This design was run with modified .lib files in place of the original ASAP7 PDK's. Gate delays, capacitances and power were changed (see the excerpt below), so these are not the results of the original ASAP7. The PDK's .lef, .gds and wire RC files are unchanged.

[config.mk]
export PLATFORM = asap7
export DESIGN_NAME = time_set_ctrl
export DESIGN_NICKNAME = d
export VERILOG_FILES = /design/src/rtl/clock_pkg.sv /design/src/rtl/bcd_field_adj.sv /design/src/rtl/time_set_ctrl.sv
export SDC_FILE = /design/constraint.sdc
export NUM_CORES = 1
export LEC_CHECK = 0
export ABC_CLOCK_PERIOD_IN_PS = 273
export BUFFER_PORTS_ARGS = -buffer_cell BUFx3_ASAP7_75t_R
export CAP_MARGIN = 30
export CORE_MARGIN = 2
export CORE_UTILIZATION = 35
export CORNER = TC
export DETAILED_ROUTE_END_ITERATION = 8
export PLACE_DENSITY = 0.55
export SYNTH_ARGS = -nofsm -noshare
export SYNTH_HDL_FRONTEND = slang
export SYNTH_SLANG_ARGS = --single-unit
export TC_NLDM_LIB_FILES = /design/modified/asap7sc7p5t_AO_RVT_TT_nldm_211120.lib /design/modified/asap7sc7p5t_INVBUF_RVT_TT_nldm_220122.lib /design/modified/asap7sc7p5t_OA_RVT_TT_nldm_211120.lib /design/modified/asap7sc7p5t_SIMPLE_RVT_TT_nldm_211120.lib /design/modified/asap7sc7p5t_SEQ_RVT_TT_nldm_220123.lib
[constraint.sdc]
# times in ps, capacitances in fF
create_clock -name clk -period 273 [get_ports clk]
set_input_delay 54.6 -clock clk [delete_from_list [all_inputs] [get_ports clk]]
set_output_delay 54.6 -clock clk [all_outputs]
set_load 1 [all_outputs]
[src/rtl/clock_pkg.sv]
// Shared types for the digital clock: set-controller state codes,
// field codes, BCD field limits and a capture clamp helper.
package clock_pkg;

   typedef enum logic [2:0] {
      ST_RUN,
      ST_SET_HOUR,
      ST_SET_MIN,
      ST_SET_SEC,
      ST_COMMIT
   } state_t;

   localparam logic [1:0] FIELD_NONE = 2'd0;
   localparam logic [1:0] FIELD_HOUR = 2'd1;
   localparam logic [1:0] FIELD_MIN  = 2'd2;
   localparam logic [1:0] FIELD_SEC  = 2'd3;

   localparam logic [7:0] HOUR_MAX_BCD   = 8'h23;
   localparam logic [7:0] MINSEC_MAX_BCD = 8'h59;

   // Illegal digits or out-of-range values collapse to 00.
   // Once both digits are legal, BCD compares like binary.
   function automatic logic [7:0] bcd_clamp(
      input logic [7:0] v,
      input logic [7:0] max
   );
      if (v[7:4] > 4'd9 || v[3:0] > 4'd9 || v > max)
         return 8'h00;
      return v;
   endfunction

endpackage

[src/rtl/bcd_field_adj.sv]
// Two-digit BCD increment/decrement with wrap at 00 / max.
// Ports: val (BCD in), inc, dec, max (BCD limit), nxt (BCD out).
module bcd_field_adj
   import clock_pkg::*;
(
   input  logic [7:0] val,
   input  logic       inc,
   input  logic       dec,
   input  logic [7:0] max,
   output logic [7:0] nxt
);

   logic up;
   logic dn;

   assign up = inc & ~dec;
   assign dn = dec & ~inc;

   always_comb begin
      nxt = val;
      unique case (1'b1)
         up: begin
            if (val >= max)
               nxt = 8'h00;
            else if (val[3:0] == 4'd9)
               nxt = {val[7:4] + 4'd1, 4'd0};
            else
               nxt = {val[7:4], val[3:0] + 4'd1};
         end
         dn: begin
            if (val == 8'h00)
               nxt = max;
            else if (val[3:0] == 4'd0)
               nxt = {val[7:4] - 4'd1, 4'd9};
            else
               nxt = {val[7:4], val[3:0] - 4'd1};
         end
         default: nxt = val;
      endcase
   end

endmodule

[src/rtl/time_set_ctrl.sv]
// Key-driven time-setting controller: captures the running time,
// edits hour/minute/second fields, commits with a load pulse.
// Ports: clk, rst_n (async low), tick_1hz, key_mode/inc/dec pulses,
//   hour1..sec0 current BCD time; set_mode, load, *_set* edited BCD,
//   field (0 none,1 h,2 m,3 s), blink.
// Option: SET_TIMEOUT_EN adds auto-commit after TIMEOUT_S idle seconds.
module time_set_ctrl
   import clock_pkg::*;
#(
   parameter int TIMEOUT_S = 10
) (
   input  logic       clk,
   input  logic       rst_n,
   input  logic       tick_1hz,
   input  logic       key_mode,
   input  logic       key_inc,
   input  logic       key_dec,
   input  logic [3:0] hour1,
   input  logic [3:0] hour0,
   input  logic [3:0] min1,
   input  logic [3:0] min0,
   input  logic [3:0] sec1,
   input  logic [3:0] sec0,
   output logic       set_mode,
   output logic       load,
   output logic [3:0] hour_set1,
   output logic [3:0] hour_set0,
   output logic [3:0] min_set1,
   output logic [3:0] min_set0,
   output logic [3:0] sec_set1,
   output logic [3:0] sec_set0,
   output logic [1:0] field,
   output logic       blink
);

   state_t     state;
   state_t     state_nxt;
   logic [7:0] hour_r, min_r, sec_r;
   logic [7:0] hour_nx, min_nx, sec_nx;
   logic       ed_inc, ed_dec;
   logic       any_key;
   logic       capture;
   logic       in_set;
   logic       in_set_nxt;
   logic       timeout;

   assign any_key = key_mode | key_inc | key_dec;
   assign capture = (state == ST_RUN) & key_mode;
   assign in_set  = (state == ST_SET_HOUR) |
                    (state == ST_SET_MIN)  |
                    (state == ST_SET_SEC);

   // key_mode takes the cycle; inc/dec are dropped with it
   assign ed_inc = key_inc & ~key_mode;
   assign ed_dec = key_dec & ~key_mode;

`ifdef SET_TIMEOUT_EN
   localparam int CW = $clog2(TIMEOUT_S + 1);
   localparam logic [CW-1:0] LAST = CW'(TIMEOUT_S - 1);

   logic [CW-1:0] idle_cnt;

   // Fires on the tick that would bring the count to TIMEOUT_S
   assign timeout = in_set & tick_1hz & (idle_cnt == LAST);

   always_ff @(posedge clk or negedge rst_n) begin
      if (!rst_n)
         idle_cnt <= '0;
      else if (capture || (in_set && any_key))
         idle_cnt <= '0;
      else if (in_set && tick_1hz)
         idle_cnt <= idle_cnt + CW'(1);
   end
`else
   logic unused_timeout;
   assign unused_timeout = |TIMEOUT_S;
   assign timeout = 1'b0;
`endif

   bcd_field_adj u_hour (
      .val (hour_r),
      .inc (ed_inc & (state == ST_SET_HOUR)),
      .dec (ed_dec & (state == ST_SET_HOUR)),
      .max (HOUR_MAX_BCD),
      .nxt (hour_nx)
   );

   bcd_field_adj u_min (
      .val (min_r),
      .inc (ed_inc & (state == ST_SET_MIN)),
      .dec (ed_dec & (state == ST_SET_MIN)),
      .max (MINSEC_MAX_BCD),
      .nxt (min_nx)
   );

   bcd_field_adj u_sec (
      .val (sec_r),
      .inc (ed_inc & (state == ST_SET_SEC)),
      .dec (ed_dec & (state == ST_SET_SEC)),
      .max (MINSEC_MAX_BCD),
      .nxt (sec_nx)
   );

   always_ff @(posedge clk or negedge rst_n) begin
      if (!rst_n)
         state <= ST_RUN;
      else
         state <= state_nxt;
   end

   always_comb begin
      state_nxt = state;
      unique case (state)
         ST_RUN:      if (key_mode) state_nxt = ST_SET_HOUR;
         ST_SET_HOUR: if (key_mode) state_nxt = ST_SET_MIN;
         ST_SET_MIN:  if (key_mode) state_nxt = ST_SET_SEC;
         ST_SET_SEC:  if (key_mode) state_nxt = ST_COMMIT;
         ST_COMMIT:   state_nxt = ST_RUN;
         default:     state_nxt = ST_RUN;
      endcase
      if (timeout)
         state_nxt = ST_COMMIT;
   end

   always_comb begin
      set_mode = 1'b0;
      load     = 1'b0;
      field    = FIELD_NONE;
      unique case (state)
         ST_SET_HOUR: begin set_mode = 1'b1; field = FIELD_HOUR; end
         ST_SET_MIN:  begin set_mode = 1'b1; field = FIELD_MIN;  end
         ST_SET_SEC:  begin set_mode = 1'b1; field = FIELD_SEC;  end
         ST_COMMIT:   begin set_mode = 1'b1; load  = 1'b1;       end
         default:     ;
      endcase
   end

   // Unselected adjusters pass their value through unchanged
   always_ff @(posedge clk or negedge rst_n) begin
      if (!rst_n) begin
         hour_r <= 8'h00;
         min_r  <= 8'h00;
         sec_r  <= 8'h00;
      end else if (capture) begin
         hour_r <= bcd_clamp({hour1, hour0}, HOUR_MAX_BCD);
         min_r  <= bcd_clamp({min1, min0}, MINSEC_MAX_BCD);
         sec_r  <= bcd_clamp({sec1, sec0}, MINSEC_MAX_BCD);
      end else begin
         hour_r <= hour_nx;
         min_r  <= min_nx;
         sec_r  <= sec_nx;
      end
   end

   assign in_set_nxt = (state_nxt == ST_SET_HOUR) |
                       (state_nxt == ST_SET_MIN)  |
                       (state_nxt == ST_SET_SEC);

   // Any key shows the field solidly; ticks toggle it while editing
   always_ff @(posedge clk or negedge rst_n) begin
      if (!rst_n)
         blink <= 1'b0;
      else if (!in_set_nxt)
         blink <= 1'b0;
      else if (any_key)
         blink <= 1'b1;
      else if (tick_1hz)
         blink <= ~blink;
   end

   assign hour_set1 = hour_r[7:4];
   assign hour_set0 = hour_r[3:0];
   assign min_set1  = min_r[7:4];
   assign min_set0  = min_r[3:0];
   assign sec_set1  = sec_r[7:4];
   assign sec_set0  = sec_r[3:0];

endmodule

[asap7_excerpts/config.mk]
# From asap7/config.mk (excerpt)
# A value set with ?= is a default, which the design's own settings replace.
export DONT_USE_CELLS          = *x1p*_ASAP7* *xp*_ASAP7*
export DONT_USE_CELLS          += SDF* ICG*
export MIN_ROUTING_LAYER       ?= M2
export MIN_CLK_ROUTING_LAYER   ?= M4
export MAX_ROUTING_LAYER       ?= M7
[asap7_excerpts/tech.lef]
# From asap7/lef/asap7_tech_1x_201209.lef (excerpt)
LAYER M2
  TYPE ROUTING ;
  DIRECTION HORIZONTAL ;
  WIDTH 0.018 ;
  PITCH 0.045 0.036 ;
END M2
LAYER M3
  TYPE ROUTING ;
  DIRECTION VERTICAL ;
  PITCH 0.036 ;
  WIDTH 0.018 ;
END M3
LAYER M4
  TYPE ROUTING ;
  DIRECTION HORIZONTAL ;
  PITCH 0.048 ;
  WIDTH 0.024 ;
END M4
LAYER M5
  TYPE ROUTING ;
  DIRECTION VERTICAL ;
  PITCH 0.048 ;
  WIDTH 0.024 ;
END M5
LAYER M6
  TYPE ROUTING ;
  DIRECTION HORIZONTAL ;
  PITCH 0.064 ;
  WIDTH 0.032 ;
END M6
LAYER M7
  TYPE ROUTING ;
  DIRECTION VERTICAL ;
  PITCH 0.064 ;
  WIDTH 0.032 ;
  TYPE ROUTING ;
  DIRECTION VERTICAL ;
END M7
# From asap7/lef/asap7sc7p5t_28_R_1x_220121a.lef (excerpt)
SITE asap7sc7p5t
  CLASS CORE ;
  SIZE 0.054 BY 0.270 ;
END asap7sc7p5t
[asap7_excerpts/setRC.tcl]
# From asap7/setRC.tcl (excerpt)
# kohm/um and fF/um, for estimates until the routed wires are extracted.
set_layer_rc -layer M2 -resistance 4.62311E-02 -capacitance 1.84542E-01
set_layer_rc -layer M3 -resistance 3.63251E-02 -capacitance 1.53955E-01
set_layer_rc -layer M4 -resistance 2.03083E-02 -capacitance 1.89434E-01
set_layer_rc -layer M5 -resistance 1.93005E-02 -capacitance 1.71593E-01
set_layer_rc -layer M6 -resistance 1.18619E-02 -capacitance 1.76146E-01
set_layer_rc -layer M7 -resistance 1.25311E-02 -capacitance 1.47030E-01
set_wire_rc -signal -resistance 3.23151E-02 -capacitance 1.73323E-01
set_wire_rc -clock -resistance 5.13971E-02 -capacitance 1.44549E-01
[asap7_excerpts/modified/cells.lib]
/* modified .lib: these are not the original PDK's values */
/* Excerpt of the modified library that the flow read. Cells: for some kinds of gate, the type with
   the most total area after synthesis of the first run. Some cells of the worst setup path after
   synthesis of the first run are included. Delay tables are given for some arcs of that path, cut
   to the rows and columns near its slews and loads. Where several tables fit an arc's edges, the
   slowest sets its delay; tables that set no delay on this path are left out. The other tables are
   samples, cut to their first index points. Units and nominal conditions, the same in each file,
   are given once. Other cells, attributes and tables are omitted. */
/* /design/modified/asap7sc7p5t_AO_RVT_TT_nldm_211120.lib (modified) */
library (asap7sc7p5t_AO_RVT_TT_nldm_211120) {
  delay_model : table_lookup;
  capacitive_load_unit (1,ff);
  leakage_power_unit : "1pW";
  time_unit : "1ps";
  voltage_unit : "1V";
  nom_voltage : 0.7;
  lu_table_template (delay_template_7x7_x1) {
    variable_1 : input_net_transition;
    variable_2 : total_output_net_capacitance;
  }
  power_lut_template (power_template_7x7_x1) {
    variable_1 : input_transition_time;
    variable_2 : total_output_net_capacitance;
  }
  cell (AO21x1_ASAP7_75t_R) {
    area : 0.08748;
    leakage_power () {
      value : 66.7332;
    }
    pin (Y) {
      direction : output;
      function : "(A1 * A2) + (B)";
      timing () {
        related_pin : "B";
        timing_sense : positive_unate;
        timing_type : combinational;
        when : "(!A1 * A2)";
        cell_fall (delay_template_7x7_x1) {
          index_1 ("10, 20, 40");
          index_2 ("0.72, 1.44, 2.88");
          values ( \
            "19.4114, 22.0967, 26.7286", \
            "21.6633, 24.3308, 28.9703", \
            "25.4687, 28.2261, 32.941" \
          );
        }
      }
      internal_power () {
        related_pin : "B";
        when : "(!A1 * !A2)";
        rise_power (power_template_7x7_x1) {
          index_1 ("5, 10");
          index_2 ("0.72, 1.44");
          values ( \
            "0.133415, 0.138766", \
            "0.127924, 0.132973" \
          );
        }
      }
    }
    pin (A1) {
      direction : input;
      capacitance : 0.639429;
    }
    pin (A2) {
      direction : input;
      capacitance : 0.655523;
    }
    pin (B) {
      direction : input;
      capacitance : 0.656348;
    }
  }
  cell (AO21x2_ASAP7_75t_R) {
    area : 0.10206;
    pin (Y) {
      direction : output;
      function : "(A1 * A2) + (B)";
      timing () {
        related_pin : "A2";
        timing_sense : positive_unate;
        timing_type : combinational;
        cell_fall (delay_template_7x7_x1) {
          index_1 ("5, 10");
          index_2 ("1.44, 2.88");
          values ( \
            "20.7112, 23.7445", \
            "21.9615, 25.0165" \
          );
        }
      }
    }
    pin (A1) {
      direction : input;
      capacitance : 0.63979;
    }
    pin (A2) {
      direction : input;
      capacitance : 0.65757;
    }
    pin (B) {
      direction : input;
      capacitance : 0.658313;
    }
  }
  cell (AO221x2_ASAP7_75t_R) {
    area : 0.16038;
    pin (Y) {
      direction : output;
      function : "(A1 * A2) + (B1 * B2) + (C)";
      timing () {
        related_pin : "C";
        timing_sense : positive_unate;
        timing_type : combinational;
        when : "(A1 * !A2 * B1 * !B2)";
        cell_fall (delay_template_7x7_x1) {
          index_1 ("40, 80");
          index_2 ("2.88, 5.76");
          values ( \
            "42.8761, 48.7091", \
            "50.5485, 56.5051" \
          );
        }
      }
    }
    pin (A1) {
      direction : input;
      capacitance : 0.542052;
    }
    pin (A2) {
      direction : input;
      capacitance : 0.502704;
    }
    pin (B1) {
      direction : input;
      capacitance : 0.595193;
    }
    pin (B2) {
      direction : input;
      capacitance : 0.557423;
    }
    pin (C) {
      direction : input;
      capacitance : 0.553475;
    }
  }
  cell (AOI211x1_ASAP7_75t_R) {
    area : 0.17496;
    pin (Y) {
      direction : output;
      function : "(!A1 * !B * !C) + (!A2 * !B * !C)";
      timing () {
        related_pin : "A2";
        timing_sense : negative_unate;
        timing_type : combinational;
        cell_fall (delay_template_7x7_x1) {
          index_1 ("5, 10");
          index_2 ("2.88, 5.76");
          values ( \
            "24.1298, 38.6525", \
            "25.4898, 40.036" \
          );
        }
      }
    }
    pin (A1) {
      direction : input;
      capacitance : 0.944555;
    }
    pin (A2) {
      direction : input;
      capacitance : 1.04082;
    }
    pin (B) {
      direction : input;
      capacitance : 1.01277;
    }
    pin (C) {
      direction : input;
      capacitance : 1.10882;
    }
  }
}
/* /design/modified/asap7sc7p5t_INVBUF_RVT_TT_nldm_220122.lib (modified) */
library (asap7sc7p5t_INVBUF_RVT_TT_nldm_211120) {
  lu_table_template (delay_template_7x7_x1) {
    variable_1 : input_net_transition;
    variable_2 : total_output_net_capacitance;
  }
  cell (BUFx2_ASAP7_75t_R) {
    area : 0.0729;
    leakage_power () {
      value : 111.869;
    }
    pin (Y) {
      direction : output;
      function : "A";
    }
    pin (A) {
      direction : input;
      capacitance : 0.764019;
    }
  }
  cell (BUFx6f_ASAP7_75t_R) {
    area : 0.1458;
    pin (Y) {
      direction : output;
      function : "A";
      timing () {
        related_pin : "A";
        timing_sense : positive_unate;
        timing_type : combinational;
        cell_fall (delay_template_7x7_x1) {
          index_1 ("5, 10");
          index_2 ("2.88, 5.76, 11.52");
          values ( \
            "9.98915, 11.4057, 13.7744", \
            "11.1421, 12.5598, 14.9333" \
          );
        }
      }
    }
    pin (A) {
      direction : input;
      capacitance : 1.7201;
    }
  }
  cell (INVx1_ASAP7_75t_R) {
    area : 0.04374;
    leakage_power () {
      value : 30.1837;
    }
    pin (Y) {
      direction : output;
      function : "!A";
    }
    pin (A) {
      direction : input;
      capacitance : 0.694319;
    }
  }
  cell (INVx5_ASAP7_75t_R) {
    area : 0.10206;
    pin (Y) {
      direction : output;
      function : "!A";
      timing () {
        related_pin : "A";
        timing_sense : negative_unate;
        timing_type : combinational;
        cell_rise (delay_template_7x7_x1) {
          index_1 ("5, 10, 20");
          index_2 ("2.88, 5.76, 11.52");
          values ( \
            "4.86159, 6.76335, 10.4994", \
            "6.29026, 8.24024, 11.9474", \
            "8.3168, 10.9058, 14.9518" \
          );
        }
      }
    }
    pin (A) {
      direction : input;
      capacitance : 3.25639;
    }
  }
}
/* /design/modified/asap7sc7p5t_OA_RVT_TT_nldm_211120.lib (modified) */
library (asap7sc7p5t_OA_RVT_TT_nldm_211120) {
  lu_table_template (delay_template_7x7_x1) {
    variable_1 : input_net_transition;
    variable_2 : total_output_net_capacitance;
  }
  power_lut_template (power_template_7x7_x1) {
    variable_1 : input_transition_time;
    variable_2 : total_output_net_capacitance;
  }
  cell (OA21x2_ASAP7_75t_R) {
    area : 0.10206;
    leakage_power () {
      value : 140.479;
    }
    pin (Y) {
      direction : output;
      function : "(A1 * B) + (A2 * B)";
      timing () {
        related_pin : "A1";
        timing_sense : positive_unate;
        timing_type : combinational;
        cell_rise (delay_template_7x7_x1) {
          index_1 ("5, 10");
          index_2 ("1.44, 2.88, 5.76");
          values ( \
            "10.5175, 12.3564, 15.548", \
            "11.2758, 13.1135, 16.3012" \
          );
        }
      }
      internal_power () {
        related_pin : "B";
        when : "(!A1 * A2)";
        rise_power (power_template_7x7_x1) {
          index_1 ("5, 10, 20");
          index_2 ("1.44, 2.88, 5.76");
          values ( \
            "0.132157, 0.138543, 0.145023", \
            "0.129339, 0.135533, 0.142178", \
            "0.126155, 0.129023, 0.13624" \
          );
        }
      }
    }
    pin (A1) {
      direction : input;
      capacitance : 0.515856;
    }
    pin (A2) {
      direction : input;
      capacitance : 0.543949;
    }
    pin (B) {
      direction : input;
      capacitance : 0.532568;
    }
  }
}
/* /design/modified/asap7sc7p5t_SIMPLE_RVT_TT_nldm_211120.lib (modified) */
library (asap7sc7p5t_SIMPLE_RVT_TT_nldm_211120) {
  lu_table_template (delay_template_7x7_x1) {
    variable_1 : input_net_transition;
    variable_2 : total_output_net_capacitance;
  }
  cell (AND2x2_ASAP7_75t_R) {
    area : 0.08748;
    leakage_power () {
      value : 85.378;
    }
    pin (Y) {
      direction : output;
      function : "(A * B)";
    }
    pin (A) {
      direction : input;
      capacitance : 0.550992;
    }
    pin (B) {
      direction : input;
      capacitance : 0.600007;
    }
  }
  cell (AND3x4_ASAP7_75t_R) {
    area : 0.20412;
    pin (Y) {
      direction : output;
      function : "(A * B * C)";
      timing () {
        related_pin : "A";
        timing_sense : positive_unate;
        timing_type : combinational;
        cell_rise (delay_template_7x7_x1) {
          index_1 ("5, 10");
          index_2 ("2.88, 5.76");
          values ( \
            "12.3958, 14.4669", \
            "13.13, 15.1232" \
          );
        }
      }
    }
    pin (A) {
      direction : input;
      capacitance : 1.1342;
    }
    pin (B) {
      direction : input;
      capacitance : 1.08624;
    }
    pin (C) {
      direction : input;
      capacitance : 1.12266;
    }
  }
  cell (NAND2x1_ASAP7_75t_R) {
    area : 0.08748;
    leakage_power () {
      value : 41.9683;
    }
    pin (Y) {
      direction : output;
      function : "(!A) + (!B)";
      timing () {
        related_pin : "A";
        timing_sense : negative_unate;
        timing_type : combinational;
        cell_rise (delay_template_7x7_x1) {
          index_1 ("5, 10, 20");
          index_2 ("0.72, 1.44, 2.88");
          values ( \
            "7.05643, 9.07208, 13.0035", \
            "8.2229, 10.3047, 14.223", \
            "10.7105, 12.7531, 16.7199" \
          );
        }
      }
    }
    pin (A) {
      direction : input;
      capacitance : 1.22783;
    }
    pin (B) {
      direction : input;
      capacitance : 1.22801;
    }
  }
  cell (NOR2x1_ASAP7_75t_R) {
    area : 0.08748;
    leakage_power () {
      value : 46.7758;
    }
    pin (Y) {
      direction : output;
      function : "(!A * !B)";
      timing () {
        related_pin : "A";
        timing_sense : negative_unate;
        timing_type : combinational;
        cell_rise (delay_template_7x7_x1) {
          index_1 ("5, 10");
          index_2 ("0.72, 1.44");
          values ( \
            "6.36236, 8.28569", \
            "7.39311, 9.33163" \
          );
        }
      }
    }
    pin (A) {
      direction : input;
      capacitance : 0.991346;
    }
    pin (B) {
      direction : input;
      capacitance : 1.00701;
    }
  }
  cell (OR3x1_ASAP7_75t_R) {
    area : 0.08748;
    leakage_power () {
      value : 38.5267;
    }
    pin (Y) {
      direction : output;
      function : "(A) + (B) + (C)";
      timing () {
        related_pin : "A";
        timing_sense : positive_unate;
        timing_type : combinational;
        cell_rise (delay_template_7x7_x1) {
          index_1 ("5, 10");
          index_2 ("0.72, 1.44");
          values ( \
            "9.0472, 11.1282", \
            "10.1867, 12.2637" \
          );
        }
      }
    }
    pin (A) {
      direction : input;
      capacitance : 0.798537;
    }
    pin (B) {
      direction : input;
      capacitance : 0.746634;
    }
    pin (C) {
      direction : input;
      capacitance : 0.74702;
    }
  }
  cell (TIEHIx1_ASAP7_75t_R) {
    area : 0.04374;
    leakage_power () {
      value : 0.333197;
    }
    pin (H) {
      direction : output;
      function : "1";
    }
  }
  cell (XNOR2x2_ASAP7_75t_R) {
    area : 0.16038;
    leakage_power () {
      value : 151.384;
    }
    pin (Y) {
      direction : output;
      function : "(A * B) + (!A * !B)";
      timing () {
        related_pin : "A";
        timing_sense : positive_unate;
        timing_type : combinational;
        when : "B";
        cell_rise (delay_template_7x7_x1) {
          index_1 ("5, 10, 20");
          index_2 ("1.44, 2.88");
          values ( \
            "12.9596, 15.1467", \
            "13.6429, 15.8297", \
            "14.9733, 17.1529" \
          );
        }
      }
    }
    pin (A) {
      direction : input;
      capacitance : 1.08937;
    }
    pin (B) {
      direction : input;
      capacitance : 1.05319;
    }
  }
}
/* /design/modified/asap7sc7p5t_SEQ_RVT_TT_nldm_220123.lib (modified) */
library (asap7sc7p5t_SEQ_RVT_TT_nldm_220123) {
  lu_table_template (delay_template_7x7) {
    variable_1 : input_net_transition;
    variable_2 : total_output_net_capacitance;
  }
  power_lut_template (passive_power_template_7x1) {
    variable_1 : input_transition_time;
  }
  cell (DFFASRHQNx1_ASAP7_75t_R) {
    area : 0.37908;
    leakage_power () {
      value : 115.422;
    }
    pin (QN) {
      direction : output;
      function : "IQN";
      timing () {
        related_pin : "CLK";
        timing_sense : non_unate;
        timing_type : rising_edge;
        cell_rise (delay_template_7x7) {
          index_1 ("5, 10, 20");
          index_2 ("0.72, 1.44");
          values ( \
            "34.8745, 38.4014", \
            "36.0473, 39.573", \
            "38.3289, 41.8664" \
          );
        }
      }
    }
    pin (CLK) {
      direction : input;
      capacitance : 0.578624;
      internal_power () {
        when : "(!D * !RESETN * !SETN * !QN)";
        rise_power (passive_power_template_7x1) {
          index_1 ("5, 10, 20");
          values ( \
            "0.333767, 0.330135, 0.324035" \
          );
        }
      }
    }
    pin (D) {
      direction : input;
      capacitance : 0.702099;
    }
    pin (RESETN) {
      direction : input;
      capacitance : 0.924737;
    }
    pin (SETN) {
      direction : input;
      capacitance : 1.34931;
    }
    ff (IQN,IQNN) {
      clear : "!SETN";
      clocked_on : "CLK";
      next_state : "!D";
      preset : "!RESETN";
    }
  }
}
Results with the modified .lib:
After elaboration in Yosys (flattened, before gate mapping)
Cells that the tools add are included.
{"block": "word_totals", "ff_bits": 28, "in_bits": 30, "out_inout_bits": 29, "word_cells": 137}
{"block": "op_classes", "n_addsub": 12, "n_lt_le_gt_ge": 12, "eq_ne": 17, "muxes": 41, "bitwise_logic": 27, "reduce_logical": 20}
{"operator": "two-way mux 8 bit", "n": 21}
{"operator": "case mux 8 bit (2 select lines)", "n": 3}
{"operator": "adder 4 x 1 -> 4 bit (second input constant)", "n": 6}
{"operator": "greater-than comparator 4 bit (second input constant)", "n": 6}
{"operator": "logical NOT 8 bit", "n": 3}
{"operator": "!= test 4 bit (second input constant)", "n": 6}
{"operator": "subtractor 4 x 1 -> 4 bit (second input constant)", "n": 6}
{"operator": ">= comparator 8 x 7 -> 1 bit (second input constant)", "n": 2}
{"operator": "greater-than comparator 8 x 7 -> 1 bit (second input constant)", "n": 2}
{"operator": "AND 1 bit", "n": 15}
{"operator": "== test 3 x 2 -> 1 bit (second input constant)", "n": 4}
{"operator": "== test 4 bit (second input constant)", "n": 3}
{"operator": "logical NOT 4 bit", "n": 3}
{"operator": "two-way mux 3 bit", "n": 4}
{"operator": "case mux 3 bit (4 select lines)", "n": 1}
{"operator": "two-way mux 1 bit", "n": 11}
{"operator": "AND reduction 3 bit", "n": 3}
{"operator": "nonzero test 3 bit", "n": 3}
{"operator": ">= comparator 8 x 6 -> 1 bit (second input constant)", "n": 1}
{"operator": "greater-than comparator 8 x 6 -> 1 bit (second input constant)", "n": 1}
{"operator": "NOT 1 bit", "n": 8}
{"operator": "== test 3 x 1 -> 1 bit (second input constant)", "n": 2}
{"operator": "logical OR 1 bit", "n": 6}
{"operator": "case mux 2 bit (3 select lines)", "n": 1}
{"operator": "other kinds (5)", "n": 8}

Depth between registers and ports, before layout
Gate-level depths: netlist of the first run.
{"block": "logic_depth", "ltp_word": 7, "ltp_mapped": 8, "ltp_nobuf": 6}

Cells and area by module
A second synthesis of the first run with hierarchy kept.
{"block": "hier_totals", "hier_cells": 391, "hier_area_um2": 47.035}
{"mod": "bcd_field_adj", "n_inst": 3, "cells_per_inst": 84, "area_each_um2": 9.025, "seq_area_each_um2": 0.000}
{"mod": "time_set_ctrl", "n_inst": 1, "cells_per_inst": 139, "area_each_um2": 19.960, "seq_area_each_um2": 10.614}

Least setup slack after synthesis of the first run
Ideal clock, no wire load.
{"block": "synth_timing", "path_type": "in2reg", "startpoint": "input key_mode", "endpoint": "register hour_r[6]", "setup_ps": 5.6, "t_arrival_ps": 220.7, "required_time_ps": 267.4, "slack_ps": 46.7, "cell_stages": 7, "path_buffers": 1, "path_cell_list": "BUFx6f INVx5 AND3x4 AOI211x1 AO221x2 AO21x1 AO21x2"}
{"block": "synth_via", "elab_chain_cells": 7, "elab_cells_between_ends": 16, "cone_classes": "eq/ne (2); mux (2); bitwise (10); reduce/logical (2)"}
{"element": "from (decl)", "line_no": "time_set_ctrl.sv:15", "source": "input logic key_mode,"}
{"element": "NOT 1 bit", "line_no": "time_set_ctrl.sv:54, time_set_ctrl.sv:55"}
{"element": "AND 1 bit, on equally long branches", "line_no": "time_set_ctrl.sv:55, time_set_ctrl.sv:54"}
{"element": "AND 1 bit, on equally long branches", "line_no": "time_set_ctrl.sv:83, time_set_ctrl.sv:82"}
{"element": "NOT 1 bit, on equally long branches", "line_no": "bcd_field_adj.sv:16, bcd_field_adj.sv:17"}
{"element": "AND 1 bit, on equally long branches", "line_no": "bcd_field_adj.sv:16, bcd_field_adj.sv:17"}
{"element": "!= test 4 bit (no source line), or another cell as far along"}
{"element": "AND reduction 3 bit (no source line) / two-way mux 8 bit (equally long branches)"}
{"element": "to (signal assigned)", "line_no": "time_set_ctrl.sv:145", "source": "hour_r <= bcd_clamp({hour1, hour0}, HOUR_MAX_BCD);"}
{"element": "to (signal assigned)", "line_no": "time_set_ctrl.sv:149", "source": "hour_r <= hour_nx;"}
{"element": "to (decl)", "line_no": "time_set_ctrl.sv:38", "source": "logic [7:0] hour_r, min_r, sec_r;"}
Parallel ways exist; a longest one is shown, timed or not.
A chain may end at the register's enable or synchronous reset.

Worst setup path after layout of the first run
{"block": "layout_timing", "startpoint": "register state[0]", "endpoint": "register min_r[6]"}
{"block": "layout_via", "elab_chain_cells": 6, "elab_cells_between_ends": 15, "cone_classes": "eq/ne (3); mux (2); bitwise (7); reduce/logical (3)"}
{"element": "from (decl)", "line_no": "time_set_ctrl.sv:36", "source": "state_t state;"}
{"element": "from (signal assigned)", "line_no": "time_set_ctrl.sv:108", "source": "state <= state_nxt;"}
{"element": "== test 3 x 2 -> 1 bit", "line_no": "time_set_ctrl.sv:90, time_set_ctrl.sv:91"}
{"element": "AND 1 bit, on equally long branches", "line_no": "time_set_ctrl.sv:91, time_set_ctrl.sv:90"}
{"element": "NOT 1 bit, on equally long branches", "line_no": "bcd_field_adj.sv:16, bcd_field_adj.sv:17"}
{"element": "AND 1 bit, on equally long branches", "line_no": "bcd_field_adj.sv:16, bcd_field_adj.sv:17"}
{"element": "!= test 4 bit (no source line), or another cell as far along"}
{"element": "AND reduction 3 bit (no source line) / two-way mux 8 bit (equally long branches)"}
{"element": "to (signal assigned)", "line_no": "time_set_ctrl.sv:146", "source": "min_r <= bcd_clamp({min1, min0}, MINSEC_MAX_BCD);"}
{"element": "to (signal assigned)", "line_no": "time_set_ctrl.sv:150", "source": "min_r <= min_nx;"}
{"element": "to (decl)", "line_no": "time_set_ctrl.sv:38"}
Parallel ways exist; a longest one is shown, timed or not.

Cells and area after synthesis of the first run, for the excerpt's cell types
{"cell": "DFFASRHQNx1", "n": 28, "area_um2": 10.614}
{"cell": "OA21x2", "n": 26, "area_um2": 2.654}
{"cell": "AO21x1", "n": 29, "area_um2": 2.537}
{"cell": "AND2x2", "n": 21, "area_um2": 1.837}
{"cell": "NAND2x1", "n": 20, "area_um2": 1.750}
{"cell": "XNOR2x2", "n": 10, "area_um2": 1.604}
{"cell": "INVx1", "n": 32, "area_um2": 1.400}
{"cell": "NOR2x1", "n": 14, "area_um2": 1.225}
{"cell": "OR3x1", "n": 14, "area_um2": 1.225}
{"cell": "AOI211x1", "n": 5, "area_um2": 0.875}
{"cell": "BUFx2", "n": 11, "area_um2": 0.802}
{"cell": "AND3x4", "n": 2, "area_um2": 0.408}
{"cell": "BUFx6f", "n": 2, "area_um2": 0.292}
{"cell": "AO221x2", "n": 1, "area_um2": 0.160}
{"cell": "AO21x2", "n": 1, "area_um2": 0.102}
{"cell": "INVx5", "n": 1, "area_um2": 0.102}
{"cell": "TIEHIx1", "n": 1, "area_um2": 0.044}
{"cell": "types not in the excerpt (24)", "n": 102, "area_um2": 11.460}
{"cell": "all cells", "n": 320, "area_um2": 39.089}

Cell delays on the worst setup path before layout of the first run
Ideal clock, no wire load.
{"block": "synth_path_start", "path_type": "in2reg", "port_arrival_ps": 54.6}
{"cell": "BUFx6f", "pins": "A->Y", "edges": "fall->fall", "in_slew_ps": 0.0, "load_cap_fF": 9.46, "arc_delay_ps": 11.8}
{"cell": "INVx5", "pins": "A->Y", "edges": "fall->rise", "in_slew_ps": 9.7, "load_cap_fF": 2.59, "arc_delay_ps": 6.0}
{"cell": "AND3x4", "pins": "A->Y", "edges": "rise->rise", "in_slew_ps": 6.1, "load_cap_fF": 4.53, "arc_delay_ps": 13.7}
{"cell": "AOI211x1", "pins": "A2->Y", "edges": "rise->fall", "in_slew_ps": 8.9, "load_cap_fF": 5.69, "arc_delay_ps": 39.4}
{"cell": "AO221x2", "pins": "C->Y", "edges": "fall->fall", "in_slew_ps": 70.9, "load_cap_fF": 4.94, "arc_delay_ps": 53.0}
{"cell": "AO21x1", "pins": "B->Y", "edges": "fall->fall", "in_slew_ps": 24.1, "load_cap_fF": 0.66, "arc_delay_ps": 22.2}
{"cell": "AO21x2", "pins": "A2->Y", "edges": "fall->fall", "in_slew_ps": 8.5, "load_cap_fF": 0.70, "arc_delay_ps": 20.0}
{"block": "synth_path_end", "t_arrival_ps": 220.7, "required_time_ps": 267.4, "slack_ps": 46.7}

Results with the modified .lib:
==> results.py, run 1 <==
metrics = {
    "run_status": {
        "status": "finished clean",
    },
    "placement": {
        "place.detailed.hpwl_um": 780.6,
        "dp.cells": 470,
        "gp_congestion": 0.5688,
        "port_buffers": 58,
        "dpl_worst_slack_ps": 34.93,
        "dpl-instance-area_um2": 46.70,
    },
    "sta": {
        "fin_skew_ps": 4.876,
        "period_needed_ps": 245.1,
        "timing.final.ws_setup_ps": 27.89,
        "fin_hold_ws_ps": 19.15,
        "hold_viol_final": 0,
        "final.setup.tns_ps": 0,
        "slew_headroom_pct": 76.24,
        "final_max_slew_viol_count": 0,
        "rsz0062_at_grt": "false",
        "worst_pin_slew_ps": 76.02,
        "max_freq_mhz": 4080,
        "setup_viol": 0,
        "finalCritPeriodShare_pct": 89.79,
    },
    "final_layout": {
        "ff_latch_area_um2": 10.61,
        "diodes": 0,
        "fillers": 605,
        "instances_no_fill": 474,
        "area_growth_pct": 20.48,
        "final_util_pct": 43.81,
        "layout.nets": 429,
        "final_common_cell": "BUFx3",
        "final_area_um2": 47.09,
        "multi_input_area_um2": 25.56,
        "most-common-layout-cells": "BUFx3 (60), INVx1 (32), AO21x1 (29)",
        "drive_above_1_share_pct": 39.45,
    },
    "job": {
        "maxCapViolCount": 0,
    },
    "route": {
        "vias": 3423,
        "routedWlPerCell_um": 2.108,
        "firstDrtPassIters": 4,
        "drt.antenna.violating_nets": 0,
        "vias_per_cell": 7.222,
        "routed_wl_um": 999,
        "drc": 0,
        "drtIter0Drc": 118,
    },
    "clocking": {
        "clk_latency_ps": 37,
        "htreeDepth": 1,
        "clock-sinks": 28,
        "cts_resized": 0,
        "clockBufferDepth": 2,
        "cts-root-buf": "BUFx2",
        "cts_buffers": 3,
        "path_clk_slew_ps": 37,
        "cts_tree": "built",
        "ctsHoldBuffers": 0,
        "cts_setup_buffers": 0,
    },
    "floorplan": {
        "start_util_pct": 36.37,
        "rows": 38,
        "io_pins": 59,
        "chipWidth_um": 14.57,
        "die_h_um": 14.57,
        "die_area_um2": 212.2,
        "core_area_um2": 107.5,
    },
    "global_routing": {
        "grt_max_degree": 29,
        "grtUsageTotal_pct": 5.516,
        "use_m4_pct": 1.444,
        "grt_pass1_vias": 3101,
        "m3_usage_pct": 10.41,
        "grt_pass1_wl_mm": 1.582,
        "grt_overflow": 0,
        "m2_usage_pct": 13.51,
        "gr-max-usage-layer": "M2",
    },
    "synth": {
        "synthFlopType": "DFFASRHQNx1",
        "ys_ff_latch": 28,
        "syn_area_um2": 39.09,
        "synth.top_cells.by_area": "DFFASRHQNx1 (27%), OA21x2 (6.8%), AO21x1 (6.5%)",
        "yosysTopAreaCell": "DFFASRHQNx1",
        "async_reset_ff_share_pct": 100.0,
        "ys_seq_area_share_pct": 27.15,
        "synth_cells": 320,
        "syn_area_per_cell_um2": 0.1222,
        "yosysWarnings": 1,
        "synth_top_area_share_pct": 27.15,
        "synth.distinct_cells": 41,
    },
    "min_path": {
        "worstHoldPathType": "primary input to asynchronous set/reset pin",
    },
    "critical_path": {
        "reg2reg_setup_slack_ps": 28,
        "startpoint": "state[0]",
        "crit_arrival_ps": 280,
        "end_kind": "flip-flop",
        "required_ps": 308,
        "crit_fanout": 16,
        "timing.rr.start": "state[0]",
        "startpoint_type": "flip-flop",
        "crit_type": "flip-flop to flip-flop",
    },
    "power_and_ir_drop": {
        "power_mw": 1.125,
        "power_density_mw_per_mm2": 23900,
        "p_leak_nw": 22.52,
        "ir_worst_vdd_v": 0.006183,
    },
}
[final timing paths]
path,cells after the start,endpoint
min in group clk,2,state[2]
max in group asynchronous,1,sec_r[6]
hold / removal,1,min_r[7]
setup / recovery,6,min_r[6]
setup reg to reg,6,min_r[6]
hold reg to reg,2,min_r[7]
[flip-flops by register name, summed over array words and instances (netlist names)]
signal,cells
state,3
min_r,8
hour_r,8
blink,1
sec_r,8
[final cells by class]
| type | instances | share of cell area (%) |
|---|---|---|
| clock buffer | 4 | 0.8359 |
| inverter | 36 | 3.591 |
| multi-input combinational | 241 | 54.27 |
| sequential | 28 | 22.54 |
| tap | 76 | 4.706 |
| tie | 28 | 2.601 |
| timing repair buffer | 61 | 11.46 |
[cells in the mapped netlist (all sizes together) (5+ instances only)]
cell type and number:
OR3 14, OA21 26, AO221 8, AND3 16, NOR2 14, AND4 15
INV 36, XNOR2 10, AND5 5, AOI211 5, DFFASRHQN 28, AND2 21
AO21 30, NAND2 20, BUF 14, OR2 8, OA211 12, AO32 17
[cell families after synthesis]
group | synth area share [%]
compound gates | 31.03
flops | 27.15
xor+xnor | 4.924
simple gates | 29.43
buf+inv | 7.348
other cells | 0.1119
[metal layers]
metal  vias up  wire [um]
M1        1309          -
M6           0          0
M5           0         34
M2        1875        413
M3         196        471
M7           -          0
M4          43         80
[critical path, cell delays in order, from the launching register on]
cell	delay, ps
DFFASRHQNx1	71
AND2x2	15
AND3x2	29
AOI211x1	31
OR3x1	42
AO32x1	32
AO21x1	20
[power by group]
group	switching (mW)	internal [mW]	total, mW
clock	0.0448	0.0191	0.0639
sequential	0.129	0.230	0.358
combinational	0.334	0.369	0.703
total	0.507	0.618	1.13
No activity file was read; power rests on OpenSTA's default activity.
==> run 2: changes to the inputs <==
--- a/config.mk
+++ b/config.mk
@@ -9,10 +9,10 @@
 export BUFFER_PORTS_ARGS = -buffer_cell BUFx3_ASAP7_75t_R
 export CAP_MARGIN = 30
 export CORE_MARGIN = 2
-export CORE_UTILIZATION = 35
+export CORE_UTILIZATION = 57
 export CORNER = TC
 export DETAILED_ROUTE_END_ITERATION = 8
-export PLACE_DENSITY = 0.55
+export PLACE_DENSITY = 0.82
 export SYNTH_ARGS = -nofsm -noshare
 export SYNTH_HDL_FRONTEND = slang
 export SYNTH_SLANG_ARGS = --single-unit
Results with the modified .lib:
==> results.py, run 2 (same netlist as run 1, synthesis figures left out) <==
metrics = {
    "run_status": {
        "status": "finished clean",
    },
    "critical_path": {
        "crit_buf_inv": 1,
        "crit_type": "flip-flop to flip-flop",
        "cpMaxStageDelayCell": "DFFASRHQNx1",
        "crit_chain": "INVx2 > AND3x1 > AOI211x1 > OR3x1 > AO32x1 > AO21x1",
        "crit_arrival_ps": 274,
        "end_kind": "flip-flop",
        "required_ps": 306,
        "cpLargestDelayFamily": "compound AO/OA/AOI/OAI gates",
        "crit_fanout": 8,
        "max_stage_delay_ps": 66,
        "startpoint_type": "flip-flop",
        "reg2reg_setup_slack_ps": 31,
    },
    "route": {
        "wl_m2_um": 331,
        "firstDrtPassIters": 4,
        "drtIter0Drc": 143,
        "routedWlPerCell_um": 2.000,
        "dr_wl_m4_um": 116,
        "routed_wl_um": 916,
        "drt.antenna.violating_nets": 0,
        "drc": 0,
        "wl_m3_um": 441,
        "vias_per_cell": 7.635,
        "vias": 3497,
    },
    "power_and_ir_drop": {
        "p_leak_nw": 22.39,
        "ir_worst_vdd_v": 0.005322,
        "power_density_mw_per_mm2": 24080,
    },
    "global_routing": {
        "grt_pass1_vias": 3058,
        "grtUsageTotal_pct": 7.181,
        "grt_overflow": 0,
        "grt_max_degree": 29,
        "grt_pass1_wl_mm": 1.480,
    },
    "clocking": {
        "cts_tree": "built",
        "clockBufferDepth": 2,
        "cts_resized": 0,
        "cts-root-buf": "BUFx2",
        "path_clk_slew_ps": 36,
        "cts_setup_buffers": 0,
        "cts_buffers": 3,
        "htreeDepth": 1,
        "clock-sinks": 28,
        "ctsHoldBuffers": 0,
        "clk_latency_ps": 36,
    },
    "final_layout": {
        "final_common_cell": "BUFx3",
        "layout.nets": 429,
        "instances_no_fill": 458,
        "reg_top3": "hour_r: 8 flops, min_r: 8 flops, sec_r: 8 flops",
        "most-common-layout-cells": "BUFx3 (61), INVx1 (32), AO21x1 (29)",
        "diodes": 0,
        "drive_above_1_share_pct": 39.45,
        "area_growth_pct": 19.13,
    },
    "sta": {
        "worst_pin_slew_ps": 72.62,
        "period_needed_ps": 241.9,
        "rsz0062_at_grt": "false",
        "setup_viol": 0,
        "hold_viol_final": 0,
        "timing.final.ws_setup_ps": 31.15,
        "slew_headroom_pct": 77.30,
        "final.setup.tns_ps": 0,
        "final_max_slew_viol_count": 0,
        "fin_skew_ps": 4.481,
        "max_freq_mhz": 4135,
        "finalCritPeriodShare_pct": 88.59,
    },
    "floorplan": {
        "io_pins": 59,
        "die_area_um2": 150.8,
        "die_h_um": 12.28,
        "core_area_um2": 66.48,
        "rows": 30,
        "start_util_pct": 58.79,
        "chipWidth_um": 12.28,
    },
    "placement": {
        "dp.cells": 454,
        "place.detailed.hpwl_um": 721.6,
        "gp_congestion": 0.5856,
        "port_buffers": 58,
        "dpl_worst_slack_ps": 37.69,
    },
    "min_path": {
        "worstHoldPathType": "primary input to asynchronous set/reset pin",
    },
    "job": {
        "maxCapViolCount": 0,
    },
}
==> run 2: changes by cell type in the layout (fill, tap and decap cells not counted) <==
cell	before	now
BUFx3	60	61
BUFx6f	1	0
==> run 2: path summary, 6_finish.rpt <==
path,startpoint,endpoint,cells after the start
min in group clk,key_mode,state[2],2
worst max register to register,state[1],min_r[6],6
worst min-delay path,rst_n,sec_r[6],1
worst min register to register,sec_r[7],sec_r[7],2
worst max-delay path,state[1],min_r[6],6
max in group asynchronous,rst_n,min_r[3],1
==> run 2: layout make-up <==
cell class | instances | area, um2
well taps | 60 | 1.750
flip-flops and latches | 28 | 10.61
tie cells | 28 | 1.225
clock buffers | 4 | 0.3937
multi-input cells | 241 | 25.56
repair buffers | 61 | 5.336
fillers | 398 | 19.92
inverters | 36 | 1.691
==> run 2: routing by layer <==
| layer | part of all wire (%) | global-route usage (%) |
|---|---|---|
| M2 | 36 | 17.31 |
| M3 | 48 | 13.79 |
| M4 | 13 | 2.274 |
| M5 | 2.9 | 1.518 |
| M6 | 0 | 0 |
| M7 | 0 | 0 |
==> run 2: worst reg2reg max path: stages (launching register included) <==
cell and delay (ps):
DFFASRHQNx1 66, INVx2 22, AND3x1 18, AOI211x1 38, OR3x1 42, AO32x1 34
AO21x1 20
==> run 2: metrics by stage <==
| step | hold WS (ps) | power, mW | util [%] | cell area (um2) |
|---|---|---|---|---|
| 3_3_place_gp | 50.18 | 1.052 | 69.45 | 46.17 |
| 4_1_cts | 22.27 | 1.119 | 70.04 | 46.57 |
| 2_1_floorplan | 40.21 | 0.9305 | - | 40.27 |
| 5_1_grt | 18.70 | 1.163 | 70.04 | 46.57 |
| 3_5_place_dp | 50.69 | 1.058 | 69.45 | 46.17 |
| 6_report | 19.10 | 1.122 | 70.04 | 46.57 |
==> run 2: where the power goes <==
part	leakage, nW	internal [mW]	switching, mW
clock network	0.364	0.0191	0.0438
logic	20.2	0.368	0.333
registers	1.88	0.230	0.128
==> run 3: changes to the inputs <==
--- a/config.mk
+++ b/config.mk
@@ -5,7 +5,7 @@
 export SDC_FILE = /design/constraint.sdc
 export NUM_CORES = 1
 export LEC_CHECK = 0
-export ABC_CLOCK_PERIOD_IN_PS = 273
+export ABC_CLOCK_PERIOD_IN_PS = 260
 export BUFFER_PORTS_ARGS = -buffer_cell BUFx3_ASAP7_75t_R
 export CAP_MARGIN = 30
 export CORE_MARGIN = 2
==> constraint.sdc (replaced) <==
# times in ps, capacitances in fF
create_clock -name clk -period 260 [get_ports clk]
set_input_delay 52 -clock clk [delete_from_list [all_inputs] [get_ports clk]]
set_output_delay 52 -clock clk [all_outputs]
set_load 1 [all_outputs]
Results with the modified .lib:
==> results.py, run 3 (same netlist as run 1, synthesis figures left out) <==
metrics = {
    "sta": {
        "hold_viol_final": 0,
        "rsz0062_at_grt": "false",
        "final_max_slew_viol_count": 0,
        "max_freq_mhz": 4364,
        "fin_skew_ps": 4.413,
        "slew_headroom_pct": 77.96,
        "fin_hold_ws_ps": 18.13,
        "period_needed_ps": 229.1,
        "final.setup.tns_ps": 0,
        "finalCritPeriodShare_pct": 88.13,
        "worst_pin_slew_ps": 70.52,
        "setup_viol": 0,
    },
    "critical_path": {
        "rr_endpoint": "sec_r[5]",
        "timing.rr.start": "state[2]",
        "crit_fanout": 11,
        "startpoint_type": "flip-flop",
        "required_ps": 285,
        "startpoint": "state[2]",
        "end_kind": "flip-flop",
        "crit_arrival_ps": 254,
        "crit_type": "flip-flop to flip-flop",
        "reg2reg_setup_slack_ps": 31,
        "ff2ff_path_depth": 7,
        "endpoint": "sec_r[5]",
    },
    "clocking": {
        "cts_setup_buffers": 0,
        "path_clk_slew_ps": 36,
        "clk_latency_ps": 37,
        "cts-root-buf": "BUFx2",
        "htreeDepth": 1,
        "cts_buffers": 3,
        "cts_resized": 0,
        "clockBufferDepth": 2,
        "cts_tree": "built",
        "clock-sinks": 28,
        "ctsHoldBuffers": 0,
    },
    "final_layout": {
        "area_growth_pct": 20.63,
        "drive_above_1_share_pct": 40.35,
        "most-common-layout-cells": "BUFx3 (66), INVx1 (32), AO21x1 (29)",
        "ff_latch_area_um2": 10.61,
        "layout.nets": 435,
        "multi_input_area_um2": 25.56,
        "reg_top3": "hour_r: 8 flops, min_r: 8 flops, sec_r: 8 flops",
        "final_common_cell": "BUFx3",
        "diodes": 0,
        "fillers": 402,
    },
    "placement": {
        "gp_congestion": 0.5776,
        "place.detailed.hpwl_um": 717.1,
        "port_buffers": 58,
    },
    "job": {
        "maxCapViolCount": 0,
    },
    "route": {
        "wl_m2_um": 331,
        "firstDrtPassIters": 4,
        "vias_per_cell": 7.487,
        "routedWlPerCell_um": 1.983,
        "routed_wl_um": 920,
        "drt.antenna.violating_nets": 0,
        "drc": 0,
        "dr_wl_m4_um": 110,
        "wl_m3_um": 440,
        "vias": 3474,
        "top_layer": "M5",
        "drtIter0Drc": 161,
    },
    "floorplan": {
        "start_util_pct": 58.79,
        "die_h_um": 12.28,
        "core_area_um2": 66.48,
        "rows": 30,
        "io_pins": 59,
        "chipWidth_um": 12.28,
        "die_area_um2": 150.8,
    },
    "global_routing": {
        "grt_max_degree": 29,
        "grt_overflow": 0,
        "grtUsageTotal_pct": 7.261,
        "grt_pass1_vias": 3051,
        "grt_pass1_wl_mm": 1.491,
    },
    "power_and_ir_drop": {
        "power_density_mw_per_mm2": 25310,
        "ir_worst_vdd_v": 0.005554,
        "p_leak_nw": 23.14,
    },
    "run_status": {
        "status": "finished clean",
    },
    "min_path": {
        "worstHoldPathType": "primary input to asynchronous set/reset pin",
    },
}
-- run 3: changes by cell type in the layout (fill, tap and decap cells not counted), sizes merged --
cell	change
BUF	+6
-- run 3: critical path: stages (launching register included) --
cell,delay (ps)
DFFASRHQNx1,70
INVx1,26
OR4x1,41
AND2x2,14
AO221x1,30
BUFx3,16
NAND2x1,7
OA21x2,11
-- run 3: area by class of cell --
| type | instances | area share, % |
|---|---|---|
| flip-flops and latches | 28 | 22.51 |
| clock buffers | 4 | 0.8349 |
| well taps | 60 | 3.711 |
| repair buffers | 67 | 12.55 |
| multi-input cells | 241 | 54.21 |
| inverters | 36 | 3.587 |
| tie cells | 28 | 2.597 |
-- run 3: metal layers --
metal	vias to the layer above	global-route usage (%)
M1	1321	-
M2	1855	17.10
M3	261	14.15
M4	37	2.089
M5	0	1.925
M6	0	0
M7	-	0
-- run 3: how the worst min path moves through the flow --
stage / from / to / depth (start not counted)
2_1_floorplan: rst_n / blink / 0
3_3_place_gp: sec_r[7] / sec_r[7] / 2
3_5_place_dp: min_r[7] / min_r[7] / 2
4_1_cts: rst_n / sec_r[6] / 1
5_1_grt: rst_n / sec_r[6] / 1
6_report: rst_n / sec_r[6] / 1
-- run 3: through the flow --
step	util (%)	total power, mW	worst slack [ps]	instances	cell area, um2
final	70.92	1.193	30.85	464	47.15
after global routing	70.92	1.242	22.98	464	47.15
after CTS	70.92	1.194	33.12	464	47.15
after detailed placement	70.33	1.128	40.12	460	46.76
after global placement	70.33	1.121	40.92	460	46.76
after floorplan	-	0.9771	36.28	347	40.27
-- run 3: power by group --
group	switching (mW)	internal [mW]	leakage [nW]
Sequential	0.109	0.241	1.88
Combinational	0.377	0.400	20.9
Clock	0.0465	0.0200	0.364
Total	0.532	0.661	23.1
